File: config.mk
export PLATFORM = asap7
export DESIGN_NAME = freq_ratio_detect_flat
export DESIGN_NICKNAME = d
export VERILOG_FILES = /design/src/rtl/freq_ratio_detect_if.sv /design/src/rtl/freq_ratio_detect.sv /design/src/flat_wrapper.sv
export SDC_FILE = /design/constraint.sdc
export NUM_CORES = 1
export LEC_CHECK = 0
export BUFFER_PORTS_ARGS = -buffer_cell BUFx2_ASAP7_75t_R
export CAP_MARGIN = 20
export CORE_UTILIZATION = 35
export CORNER = BC
export DETAILED_ROUTE_END_ITERATION = 16
export PLACE_DENSITY = 0.57
export SLEW_MARGIN = 20
export SYNTH_ARGS = -nofsm -noshare
export SYNTH_HDL_FRONTEND = slang
export SYNTH_SLANG_ARGS = --single-unit
export TNS_END_PERCENT = 20
File: constraint.sdc
# times in ps, capacitances in fF
create_clock -name clk -period 535 [get_ports clk]
set_input_delay 53.5 -clock clk [delete_from_list [all_inputs] [get_ports clk]]
set_output_delay 53.5 -clock clk [all_outputs]
set_load 3 [all_outputs]
File: src/rtl/freq_ratio_detect_if.sv
// Handshake bundle for the slow-clock period/ratio detector.
// master drives enable and the clock under test; slave reports results.
interface freq_ratio_detect_if #(
    parameter int CNT_W = 16
);
    logic             en;
    logic             clk_in;
    logic [CNT_W-1:0] period;
    logic [CNT_W-1:0] high_time;
    logic             period_valid;
    logic             locked;
    logic             timeout;

    modport master (
        output en, clk_in,
        input  period, high_time, period_valid, locked, timeout
    );

    modport slave (
        input  en, clk_in,
        output period, high_time, period_valid, locked, timeout
    );
endinterface

File: src/rtl/freq_ratio_detect.sv
// Measures period/high time of an async slow clock in fast-clock cycles.
// FREQ_DET_TOL_EN: periods within +/-1 count as matching for lock.
module freq_ratio_detect #(
    parameter int CNT_W       = 16,
    parameter int SYNC_STAGES = 2,
    parameter int LOCK_COUNT  = 4
) (
    input  logic                clk,
    input  logic                rst,
    freq_ratio_detect_if.slave  bus
);
    localparam int LW = $clog2(LOCK_COUNT + 1);
    localparam logic [CNT_W-1:0] CNT_ONE = CNT_W'(1);
    localparam logic [CNT_W-1:0] CNT_MAX = '1;
    localparam logic [LW-1:0]    LC_MAX  = LW'(LOCK_COUNT);
    localparam logic [LW-1:0]    LC_ONE  = LW'(1);

    typedef enum logic [1:0] {
        S_IDLE,
        S_WAIT_FIRST,
        S_MEASURE
    } state_t;

    state_t r_state;
    state_t w_state_nxt;

    logic [SYNC_STAGES-1:0] r_sync;
    logic                   r_sq_prev;
    logic [CNT_W-1:0]       r_cnt;
    logic [CNT_W-1:0]       r_hcnt;
    logic [CNT_W-1:0]       r_period;
    logic [CNT_W-1:0]       r_high_time;
    logic                   r_period_valid;
    logic                   r_locked;
    logic                   r_timeout;
    logic [LW-1:0]          r_lock_cnt;
    logic                   r_have_prev;

    logic                   w_sq;
    logic                   w_rise;
    logic                   w_match;
    logic [CNT_W-1:0]       w_hinc;
    logic [LW-1:0]          w_lock_inc;

    assign w_sq   = r_sync[SYNC_STAGES-1];
    assign w_rise = w_sq & ~r_sq_prev;
    assign w_hinc = {{(CNT_W-1){1'b0}}, w_sq};

    assign w_lock_inc = (r_lock_cnt == LC_MAX) ? LC_MAX
                                               : r_lock_cnt + LC_ONE;

`ifdef FREQ_DET_TOL_EN
    logic [CNT_W-1:0] w_diff;
    assign w_diff  = (r_cnt >= r_period) ? (r_cnt - r_period)
                                         : (r_period - r_cnt);
    assign w_match = (w_diff <= CNT_ONE);
`else
    assign w_match = (r_cnt == r_period);
`endif

    assign bus.period       = r_period;
    assign bus.high_time    = r_high_time;
    assign bus.period_valid = r_period_valid;
    assign bus.locked       = r_locked;
    assign bus.timeout      = r_timeout;

    // Synchronize clk_in and keep the previous synced value for edge detect.
    always_ff @(posedge clk) begin
        if (rst) begin
            r_sync    <= '0;
            r_sq_prev <= 1'b0;
        end else begin
            r_sync    <= {r_sync[SYNC_STAGES-2:0], bus.clk_in};
            r_sq_prev <= w_sq;
        end
    end

    // FSM state register.
    always_ff @(posedge clk) begin
        if (rst) begin
            r_state <= S_IDLE;
        end else begin
            r_state <= w_state_nxt;
        end
    end

    // Next-state: en=0 forces IDLE; counter saturation falls back to WAIT_FIRST.
    always_comb begin
        w_state_nxt = r_state;
        if (!bus.en) begin
            w_state_nxt = S_IDLE;
        end else begin
            unique case (r_state)
                S_IDLE: begin
                    w_state_nxt = S_WAIT_FIRST;
                end
                S_WAIT_FIRST: begin
                    if (w_rise) begin
                        w_state_nxt = S_MEASURE;
                    end
                end
                S_MEASURE: begin
                    if (!w_rise && (r_cnt == CNT_MAX)) begin
                        w_state_nxt = S_WAIT_FIRST;
                    end
                end
                default: begin
                    w_state_nxt = S_IDLE;
                end
            endcase
        end
    end

    // Counting, period capture, lock tracking and timeout flag.
    always_ff @(posedge clk) begin
        if (rst) begin
            r_cnt          <= '0;
            r_hcnt         <= '0;
            r_period       <= '0;
            r_high_time    <= '0;
            r_period_valid <= 1'b0;
            r_locked       <= 1'b0;
            r_timeout      <= 1'b0;
            r_lock_cnt     <= '0;
            r_have_prev    <= 1'b0;
        end else begin
            r_period_valid <= 1'b0;
            if (!bus.en) begin
                r_cnt       <= '0;
                r_hcnt      <= '0;
                r_lock_cnt  <= '0;
                r_locked    <= 1'b0;
                r_timeout   <= 1'b0;
                r_have_prev <= 1'b0;
            end else begin
                unique case (r_state)
                    S_IDLE: begin
                        r_cnt  <= '0;
                        r_hcnt <= '0;
                    end
                    S_WAIT_FIRST: begin
                        if (w_rise) begin
                            r_cnt  <= CNT_ONE;
                            r_hcnt <= CNT_ONE;
                        end
                    end
                    S_MEASURE: begin
                        if (w_rise) begin
                            r_period       <= r_cnt;
                            r_high_time    <= r_hcnt;
                            r_period_valid <= 1'b1;
                            r_timeout      <= 1'b0;
                            r_cnt          <= CNT_ONE;
                            r_hcnt         <= CNT_ONE;
                            r_have_prev    <= 1'b1;
                            if (r_have_prev && w_match) begin
                                r_lock_cnt <= w_lock_inc;
                                r_locked   <= (w_lock_inc == LC_MAX);
                            end else begin
                                r_lock_cnt <= '0;
                                r_locked   <= 1'b0;
                            end
                        end else if (r_cnt == CNT_MAX) begin
                            r_timeout   <= 1'b1;
                            r_locked    <= 1'b0;
                            r_lock_cnt  <= '0;
                            r_have_prev <= 1'b0;
                            r_cnt       <= '0;
                            r_hcnt      <= '0;
                        end else begin
                            r_cnt  <= r_cnt + CNT_ONE;
                            r_hcnt <= r_hcnt + w_hinc;
                        end
                    end
                    default: begin
                        r_cnt  <= '0;
                        r_hcnt <= '0;
                    end
                endcase
            end
        end
    end
endmodule

File: src/flat_wrapper.sv
// flat-port wrapper written by rule: the top's interface ports become plain ports
module freq_ratio_detect_flat 
#(
    parameter int CNT_W       = 16,
    parameter int SYNC_STAGES = 2,
    parameter int LOCK_COUNT  = 4
)
  (clk, rst, bus_en, bus_clk_in, bus_period, bus_high_time, bus_period_valid, bus_locked, bus_timeout);
  freq_ratio_detect_if #(.CNT_W(CNT_W)) bus_i ();
  input  logic clk;
  input  logic rst;
  input wire logic [$bits(bus_i.en)-1:0] bus_en;
  input wire logic [$bits(bus_i.clk_in)-1:0] bus_clk_in;
  output wire logic [$bits(bus_i.period)-1:0] bus_period;
  output wire logic [$bits(bus_i.high_time)-1:0] bus_high_time;
  output wire logic [$bits(bus_i.period_valid)-1:0] bus_period_valid;
  output wire logic [$bits(bus_i.locked)-1:0] bus_locked;
  output wire logic [$bits(bus_i.timeout)-1:0] bus_timeout;
  assign bus_i.en = bus_en;
  assign bus_i.clk_in = bus_clk_in;
  assign bus_period = bus_i.period;
  assign bus_high_time = bus_i.high_time;
  assign bus_period_valid = bus_i.period_valid;
  assign bus_locked = bus_i.locked;
  assign bus_timeout = bus_i.timeout;
  freq_ratio_detect #(.CNT_W(CNT_W), .SYNC_STAGES(SYNC_STAGES), .LOCK_COUNT(LOCK_COUNT)) u_core (.clk(clk), .rst(rst), .bus(bus_i));
endmodule
# After elaboration in Yosys (flattened, before gate mapping)
# Index checks and enable logic that the tools add are counted.
# classes
bitwise,4
eq_ne,8
div_mod_pow,0
mul,0
mux,21
n_reduce_logical,10
n_addsub,3
n_lt_le_gt_ge,0
shift,0
# ops
operator,n
$mux W16,5
$pmux W16 S2,2
$add A16 B1 Y16,1
$add A16 B1 Y16 const B,1
$eq A16 B16 Y1,1
$eq A16 B16 Y1 const B,1
$mux W3,4
$mux W1,7
$eq A3 B3 Y1 const B,2
$pmux W2 S3,1
$mux W2,2
$ne A2 B1 Y1 const B,2
$reduce_and A2 Y1,2
$add A3 B1 Y3 const B,1
$not A1 Y1,3
$reduce_and A3 Y1,1
$reduce_or A3 Y1,1
$eq A2 B1 Y1 const B,1
$eq A2 B2 Y1 const B,1
$logic_and A1 B1 Y1,2
$logic_not A2 Y1,1
$reduce_bool A2 Y1,1
$reduce_or A2 Y1,1
$and A1 B1 Y1,1
$logic_not A1 Y1,1
# totals
latch_bits,0
in_bits,4
output_inout_bits,35
register_bits,76
mem_count,0
mem_bits_rw,0
rom_bits,0

# Depth between registers and ports, before layout
# Gate-level depths: netlist of run 1.
# logic_depth
ltp_word,6
mapped_depth,8

# Worst setup path before layout of run 1
# OpenSTA, ideal clock, no wires.
# synth_path
kind,register to register
start,register u_core.r_hcnt[3]
end,register u_core.r_hcnt[14]
path_slack_ps,301.1
n_path_buf,0
arrival_ps,218.9
path_stages_with_launch,7
path_cell_list,DFFHQNx1 > OR4x1 > OR4x1 > OR3x1 > OR5x1 > XOR2x2 > AND2x2
# synth_via
elab_chain_cells,4
# synth_lines
item,line_no,source
from (decl),freq_ratio_detect.sv:30,logic [CNT_W-1:0] r_hcnt;
from (signal assigned),freq_ratio_detect.sv:172,r_hcnt <= r_hcnt + w_hinc;
$add A16 B1 Y16,freq_ratio_detect.sv:172,
$mux W16,freq_ratio_detect.sv:163,end else if (r_cnt == CNT_MAX) begin
$mux W16,freq_ratio_detect.sv:148,if (w_rise) begin
$pmux W16 S2,freq_ratio_detect.sv:136,unique case (r_state)
# Every way passes these cells.
# A chain may end at the register's enable or synchronous reset.

# Worst setup path after layout of run 1
# layout_path
start,register u_core.r_state[1]
end,"register u_core.r_high_time[10], in the netlist u_core.bus.high_time[10]"
# layout_via
elab_chain_cells,2
# layout_lines
item,line_no,source
from (decl),freq_ratio_detect.sv:24,state_t r_state;
from (signal assigned),freq_ratio_detect.sv:83,r_state <= w_state_nxt;
$eq A2 B2 Y1,freq_ratio_detect.sv:136,
$reduce_and A3 Y1 (no source line),n/a,
to (signal assigned),freq_ratio_detect.sv:150,r_high_time <= r_hcnt;
to (decl),freq_ratio_detect.sv:32,logic [CNT_W-1:0] r_high_time;
# Every way passes these cells.

==> key figures, run 1 <==
Clock network
  – Root buffer cell: BUFx4
  – Max Root-Sink Buffers: 2
  – CTS tree: built
  – Cts bufs inserted: 9
  – Post-CTS setup buffers: 0
  – CTS Hold Bufs: 0
  – Clk sinks: 76
  – Worst-path clk slew: 18 ps
  – Worst-Skew Late Latency: 47 ps
  – Post_cts resized: 0
  – Htree depth: 3

Placed design
  – Final GP Congestion: 0.518
  – Input/output buffers: 38
  – Post-DP HPWL: 629 um
  – Place WS: 250 ps
  – Dpl cell area: 55.0 um^2

Cells and area
  – Core Util, Final: 39.5%
  – Layout area overhead: 10.3%
  – Final instance area: 56.5 um^2
  – Share of layout cells above drive strength 1: 35.2%
  – Number of diodes: 0
  – Nets@finish: 421

Timing
  – Final Max Slew Viols: 0
  – Final Critical Period: 261 ps
  – Hold Violations, Final: 0
  – Total negative slack: 0 ps
  – Slew HR: 33.6%
  – Fin crit share: 48.7%
  – Final Setup Violations: 0
  – RSZ-0062 raised after global routing: false
  – Least-Margin Pin Slew: 212 ps
  – Fmax: 3840 MHz
  – Worst setup margin: 274 ps
  – Clock skew: 3.00 ps

Routing
  – Wire length on M2: 390 um
  – Post-Route WL: 894 um
  – Drt drc: 0
  – Routed WL per cell: 1.76 um
  – Routed wl M4: 52 um
  – Initial DRC count: 74
  – 1st-pass router iterations: 2
  – DRT antenna net count: 0
  – Wire length on M3: 417 um
  – Vias per inst: 6.57
  – Vias: 3337

Logic synthesis
  – Syn avg cell area: 0.133 um^2
  – Yosys cell types: 27
  – Area leader, netlist: DFFHQNx1
  – Top FF cell, synth: DFFHQNx1
  – Synth warn: 1
  – Flops & latches, synth: 76
  – Synth top area cells: DFFHQNx1 (43%), NAND2x1 (8.7%), OA211x2 (8.0%)
  – Count leader, synth: DFFHQNx1
  – Synth Net Count: 390
  – Sequential fraction of the synthesis area: 43.3%
  – Syn Inst Count: 386
  – Asr flop ratio synth: 0%
  – Share of the synthesized area in the top cell type: 43.3%
  – Cell Area, Synth: 51.2 um^2
  – Top cells by count, synth: DFFHQNx1 (76), NAND2x1 (51), INVx1 (50), OA211x2 (35), AND2x2 (25)

GRT
  – First-pass GRT wire length: 1480 um
  – Vias in the first global route: 3217
  – Overflow after GRT: 0
  – Largest net degree at the start of global routing: 66
  – Tot GR Track Use: 5.89%

Critical path
  – RR Startpoint: u_core.r_state[1]$_SDFFE_PP0P_
  – Reg2reg path depth: 4
  – Number of cells on the critical path: 4
  – Slowest stage delay, CP: 96 ps
  – Critical path buffers and inverters: 1
  – CP Launch Type: flop
  – WS Path Type: reg -> reg
  – FF-to-FF End: u_core.bus.high_time[10]$_SDFFE_PP0P_
  – Delay-heaviest family, CP: simple AND/OR/NAND/NOR gates
  – Crit. End Element: flop
  – Crit-path cells: INVx1, AND2x2, AND3x2, OA211x2
  – Critical path's slowest cell: AND3x2
  – Critical Path AT: 299 ps
  – CP max FO: 65
  – Worst setup startpoint: u_core.r_state[1]$_SDFFE_PP0P_
  – Data required, critical path: 573 ps
  – Flop2flop setup slack: 274 ps

Min path
  – Hold_sp: rst
  – Type of the worst min-delay path: in -> reg
  – Worst Hold Path EP: u_core.r_sq_prev$_SDFF_PP0_
  – WHS Path Cells: 2

Power
  – VDD IR-drop max: 1.35 mV
  – PwrDens: 6390 nW/um^2
  – Leak pwr: 37.8 nW
  – Final Power: 0.000361 W

Run
  – Max_cap viols: 0

Floorplanning
  – Die area: 199 um^2
  – Core area: 143 um^2
  – Die width: 14.1 um
  – Starting Density: 35.8%
  – Core Rows: 44
  – # IOs: 39
  – Die H: 14.1 um

Status
  – Outcome: complete, no violations
## kinds of logic after synthesis
logic type	Yosys count	synth area share [%]
AO/OA/AOI/OAI	73	16.8
AND/OR/NAND/NOR	151	26.9
flip-flops	76	43.3
XOR/XNOR	18	5.63
buffers and inverters	68	7.40
## where the power goes
part            total (W)  switching [W]  internal (W)
registers        0.000215    0.000000815      0.000214
clock network    0.000138      0.0000731     0.0000650
logic          0.00000859     0.00000557    0.00000299
total            0.000361      0.0000795      0.000282
## routing by layer
layer	global-route usage, %	part of all wire (%)	vias up
M3	10.9	47	125
M2	13.4	44	1803
M7	0	0	-
M1	-	-	1370
M6	0	0	0
M5	2.85	3.9	0
M4	1.68	5.8	39
## per-stage QoR
step / hold slack [ps] / cells
after floorplan: 32.4 / 386
after global placement: 32.8 / 494
after detailed placement: 33.1 / 494
after CTS: 11.8 / 508
after global routing: 11.1 / 508
final: 13.8 / 508
## cell type report
cell class / count / area, um^2
fill: 722 / 86.5
multi-input combinational: 242 / 25.3
sequential: 76 / 22.2
timing repair buffer: 38 / 2.77
tap: 88 / 2.57
inverter: 50 / 2.19
clock buffer: 13 / 1.46
clock inverter: 1 / 0.0729
## registers in the layout, summed over array words and instances, names as in the netlist, 2 cells and up
register / cells
u_core.r_hcnt: 16
u_core.r_state: 2
u_core.r_lock_cnt: 3
u_core.bus.high_time: 16
u_core.r_sync: 2
u_core.r_cnt: 16
u_core.bus.period: 16
## cell usage in the layout, fill, tap and decap left out
master and count:
AOI22x1 1, OR4x2 1, OR3x1 17, BUFx12 1, INVx3 1, INVx1 50, AO31x2 1, OR2x2 5
AOI21x1 1, AO221x1 2, NOR2x1 5, DFFHQNx1 76, OAI21x1 12, OAI22x1 4, AO22x1 4, XOR2x2 13
BUFx2 39, NOR3x1 1, OR4x1 13, AND3x2 3, BUFx4 9, AND2x2 25, OR5x1 8, NAND2x1 51
AND3x1 22, XNOR2x2 5, OA21x2 8, BUFx4f 2, AO21x1 5, OA211x2 35
## worst max path at each step
stage	endpoint	slack, ps
global placement	u_core.r_cnt[11]$_SDFFE_PP0P_	252
CTS	u_core.bus.high_time[3]$_SDFFE_PP0P_	278
global route	u_core.bus.high_time[10]$_SDFFE_PP0P_	268
finish	u_core.bus.high_time[10]$_SDFFE_PP0P_	274
detailed placement	u_core.r_cnt[11]$_SDFFE_PP0P_	250
floorplan	u_core.r_hcnt[14]$_SDFFE_PP0P_	301
No activity file was read; power rests on OpenSTA's default activity.
==> run 2: changes to the inputs <==
==> constraint.sdc (replaced) <==
# times in ps, capacitances in fF
create_clock -name clk -period 240 [get_ports clk]
set_input_delay 24 -clock clk [delete_from_list [all_inputs] [get_ports clk]]
set_output_delay 24 -clock clk [all_outputs]
set_load 3 [all_outputs]
==> key figures, run 2 (same netlist as run 1, synthesis figures left out) <==
Status
  – Outcome: complete, no violations

Clock network
  – Cts bufs inserted: 9
  – Max Root-Sink Buffers: 2
  – Htree depth: 3
  – Clk sinks: 76
  – Root buffer cell: BUFx4
  – Worst-Skew Late Latency: 47 ps
  – Worst-path clk slew: 18 ps
  – CTS tree: built

Power
  – PwrDens: 15900 nW/um^2
  – Final Power: 0.000946 W
  – VDD IR-drop max: 4.11 mV
  – Leak pwr: 41.6 nW

Critical path
  – Crit. End Element: flop
  – CP Launch Type: flop
  – Slowest stage delay, CP: 41 ps
  – Critical path buffers and inverters: 0
  – Crit-path cells: OR4x1, OR4x2, OR3x1, AO21x1, AND3x2, AND2x2
  – Critical path's slowest cell: DFFHQNx1
  – CP max FO: 30
  – Critical Path AT: 277 ps
  – Delay-heaviest family, CP: simple AND/OR/NAND/NOR gates
  – WS Path Type: reg -> reg
  – Data required, critical path: 285 ps

Floorplanning
  – Core area: 143 um^2
  – Die area: 199 um^2
  – Die width: 14.1 um
  – Die H: 14.1 um
  – # IOs: 39
  – Core Rows: 44
  – Starting Density: 35.8%

Routing
  – Initial DRC count: 80
  – Vias per inst: 6.53
  – Drt drc: 0
  – Routed WL per cell: 1.78 um
  – 1st-pass router iterations: 3
  – DRT antenna net count: 0
  – Vias: 3472
  – Post-Route WL: 949 um

Cells and area
  – Number of diodes: 0
  – Layout area overhead: 16.0%
  – Share of layout cells above drive strength 1: 38.7%
  – Nets@finish: 443
  – Most frequent cells in the layout: DFFHQNx1 (76), NAND2x1 (51), INVx1 (50)
  – Commonest non-fill, non-tap cell in the layout: DFFHQNx1

GRT
  – Grt peak-use layer: M2
  – M2 Usage GRT: 13.7%
  – First-pass GRT wire length: 1520 um
  – M4 global-route usage: 1.74%
  – Vias in the first global route: 3229
  – Overflow after GRT: 0
  – Largest net degree at the start of global routing: 49
  – M3 GRT Util: 11.3%
  – Tot GR Track Use: 6.05%

Timing
  – Final Critical Period: 232 ps
  – Total negative slack: 0 ps
  – Final Setup Violations: 0
  – Fin crit share: 96.6%
  – Slew HR: 71.0%
  – RSZ-0062 raised after global routing: false
  – Hold Violations, Final: 0
  – Least-Margin Pin Slew: 92.9 ps
  – Fmax: 4310 MHz
  – Final Max Slew Viols: 0
  – Clock skew: 2.67 ps

Min path
  – Type of the worst min-delay path: in -> reg

Placed design
  – Input/output buffers: 38
  – Final GP Congestion: 0.530
  – Post-DP HPWL: 679 um

Run
  – Max_cap viols: 0
[run 2: cell types whose count changed in the layout (fill, tap and decap cells not counted), sizes merged]
cell,previous run,this run
BUF,51,76
INV,51,50
[run 2: final cells by class]
cell class	count	area, um^2
repair buffers	60	4.69
multi-input cells	242	25.3
flip-flops and latches	76	22.2
well taps	88	2.57
clock buffers	16	2.52
fillers	709	83.6
inverters	50	2.19
[run 2: worst paths after layout]
kind	startpoint	endpoint	slack [ps]	cells past startpoint
min reg2reg	u_core.r_sync[0]$_SDFF_PP0_	u_core.r_sync[1]$_SDFF_PP0_	34	1
max reg2reg	u_core.r_cnt[3]$_SDFFE_PP0P_	u_core.r_hcnt[7]$_SDFFE_PP0P_	8	6
max	u_core.r_cnt[3]$_SDFFE_PP0P_	u_core.r_hcnt[7]$_SDFFE_PP0P_	8	6
min	rst	u_core.r_sq_prev$_SDFF_PP0_	7	4
[run 2: worst min-delay path: stages]
cell	delay, ps
BUFx2	10
BUFx2	12
BUFx2	13
NOR2x1	6
[run 2: per-layer routing]
layer	wire [um]	part of all wire (%)	up-vias
M4	56	5.9	37
M5	39	4.1	0
M3	434	46	146
M2	419	44	1873
M1	-	-	1416
M7	0	0	-
M6	0	0	0
[run 2: repair_timing]
action	CTS	global route
setup buffers	0	0
endpoints found under the hold margin	3	0
gates resized for setup	0	0
hold buffers	4	0
[run 2: report_power, final]
group | total, W | switching (W) | internal [W]
logic | 0.0000232 | 0.0000141 | 0.00000902
registers | 0.000477 | 0.000000930 | 0.000477
clock network | 0.000445 | 0.000169 | 0.000276
total | 0.000946 | 0.000184 | 0.000762
[run 2: stage by stage]
stage / utilization, % / cell area, um^2 / std cells / hold slack (ps) / setup slack, ps
2_1_floorplan: - / 51.2 / 386 / 19.2 / 6.10
3_3_place_gp: 39.6 / 56.6 / 512 / 33.9 / 12.2
3_5_place_dp: 39.6 / 56.6 / 512 / 33.9 / 9.29
4_1_cts: 41.5 / 59.4 / 532 / 3.85 / 10.3
5_1_grt: 41.5 / 59.4 / 532 / 3.55 / 4.35
6_report: 41.5 / 59.4 / 532 / 6.77 / 8.17
==> run 3: changes to the inputs <==
--- a/config.mk
+++ b/config.mk
@@ -7,10 +7,12 @@
 export LEC_CHECK = 0
 export BUFFER_PORTS_ARGS = -buffer_cell BUFx2_ASAP7_75t_R
 export CAP_MARGIN = 20
-export CORE_UTILIZATION = 35
+export CELL_PAD_IN_SITES_DETAIL_PLACEMENT = 1
+export CELL_PAD_IN_SITES_GLOBAL_PLACEMENT = 1
+export CORE_UTILIZATION = 47
 export CORNER = BC
 export DETAILED_ROUTE_END_ITERATION = 16
-export PLACE_DENSITY = 0.57
+export PLACE_DENSITY = 0.84
 export SLEW_MARGIN = 20
 export SYNTH_ARGS = -nofsm -noshare
 export SYNTH_HDL_FRONTEND = slang
==> key figures, run 3 (same netlist as run 1, synthesis figures left out) <==
Clock network
  – Htree depth: 3
  – Worst-Skew Late Latency: 49 ps
  – Cts bufs inserted: 9
  – CTS tree: built
  – Post-CTS setup buffers: 0
  – Clk sinks: 76
  – Max Root-Sink Buffers: 2
  – Post_cts resized: 0
  – Root buffer cell: BUFx2
  – Worst-path clk slew: 30 ps

Timing
  – Hold Violations, Final: 0
  – Slew HR: 72.4%
  – Least-Margin Pin Slew: 88.4 ps
  – Clock skew: 4.77 ps
  – RSZ-0062 raised after global routing: false
  – Final hold slack: 3.02 ps
  – Final Critical Period: 234 ps
  – Final Setup Violations: 0
  – Total negative slack: 0 ps
  – Final Max Slew Viols: 0
  – Fmax: 4270 MHz
  – Fin crit share: 97.7%

Routing
  – Vias: 3480
  – Initial DRC count: 57
  – Routed WL per cell: 1.81 um
  – Vias per inst: 6.68
  – Post-Route WL: 945 um
  – 1st-pass router iterations: 3
  – Drt drc: 0
  – DRT antenna net count: 0

Run
  – Max_cap viols: 0

Power
  – Final Power: 0.000793 W
  – PwrDens: 13600 nW/um^2
  – Leak pwr: 40.5 nW
  – VDD IR-drop max: 5.17 mV

Cells and area
  – Layout area overhead: 13.4%
  – Most frequent cells in the layout: DFFHQNx1 (76), BUFx2 (52), NAND2x1 (51)
  – Nets@finish: 444
  – Share of layout cells above drive strength 1: 38.9%
  – Final instance area: 58.1 um^2
  – Commonest non-fill, non-tap cell in the layout: DFFHQNx1
  – Number of diodes: 0

GRT
  – First-pass GRT wire length: 1580 um
  – Tot GR Track Use: 7.95%
  – Vias in the first global route: 3464
  – Overflow after GRT: 0
  – Largest net degree at the start of global routing: 40

Status
  – Outcome: complete, no violations

Placed design
  – Dpl cell area: 56.3 um^2
  – Input/output buffers: 38
  – Final GP Congestion: 0.529
  – Post-DP HPWL: 698 um

Critical path
  – Slowest stage delay, CP: 42 ps
  – Delay-heaviest family, CP: simple AND/OR/NAND/NOR gates
  – CP Launch Type: flop
  – Crit. End Element: flop
  – Crit-path cells: OR4x1, OR4x2, OR3x1, AO21x1, AND3x2, AND2x2
  – Critical path buffers and inverters: 0
  – WS Path Type: reg -> reg
  – Critical path's slowest cell: DFFHQNx1
  – CP max FO: 30
  – Critical Path AT: 283 ps
  – Data required, critical path: 288 ps

Floorplanning
  – Starting Density: 48.2%
  – # IOs: 39
  – Core area: 106 um^2
  – Die H: 12.4 um
  – Die area: 155 um^2
  – Die width: 12.4 um
  – Core Rows: 38

Min path
  – Type of the worst min-delay path: in -> reg
==> run 3: worst paths after layout <==
kind / start / end / slack (ps) / cells past startpoint
min: bus_en / u_core.r_lock_cnt[1]$_SDFFE_PP0P_ / 3 / 3
max reg2reg: u_core.r_cnt[3]$_SDFFE_PP0P_ / u_core.r_cnt[5]$_SDFFE_PP0P_ / 6 / 6
max: u_core.r_cnt[3]$_SDFFE_PP0P_ / u_core.r_cnt[5]$_SDFFE_PP0P_ / 6 / 6
min reg2reg: u_core.r_sync[0]$_SDFF_PP0_ / u_core.r_sync[1]$_SDFF_PP0_ / 34 / 1
==> run 3: final cells by class <==
type,instances,area (um^2)
fill,745,48.3
multi-input combinational,242,25.3
sequential,76,22.2
timing repair buffer,61,4.77
tap,76,2.22
inverter,50,2.19
clock buffer,12,1.12
clock inverter,4,0.365
==> run 3: where the power goes <==
part           internal (W)  switching (W)  leakage [nW]
sequential         0.000475    0.000000974          12.5
combinational    0.00000928      0.0000139          26.9
clock              0.000111       0.000182          1.07
==> run 3: layer usage <==
metal  up-vias  GRT usage [%]  routed length [um]
M2        1909           17.4                 389
M5           0           2.94                  29
M4          31           2.63                  62
M1        1418              -                   -
M3         122           15.9                 463
M7           -              0                   0
M6           0              0                   0
==> run 3: what timing repair did <==
item                                    CTS  global route
hold endpoints to repair                  3             2
hold buffers                              4             1
endpoints found under the setup margin    0             0
==> run 3: per-stage QoR <==
step	std cells	utilization [%]	worst slack, ps
detailed placement	500	52.9	10.3
global placement	500	52.9	13.5
global route	521	54.6	1.08
finish	521	54.6	5.56
floorplan	386	-	6.10
CTS	520	54.6	9.38
==> run 3: worst min-delay path, cell delays in order <==
cell	delay, ps
BUFx2	12
NAND2x1	19
AOI21x1	10
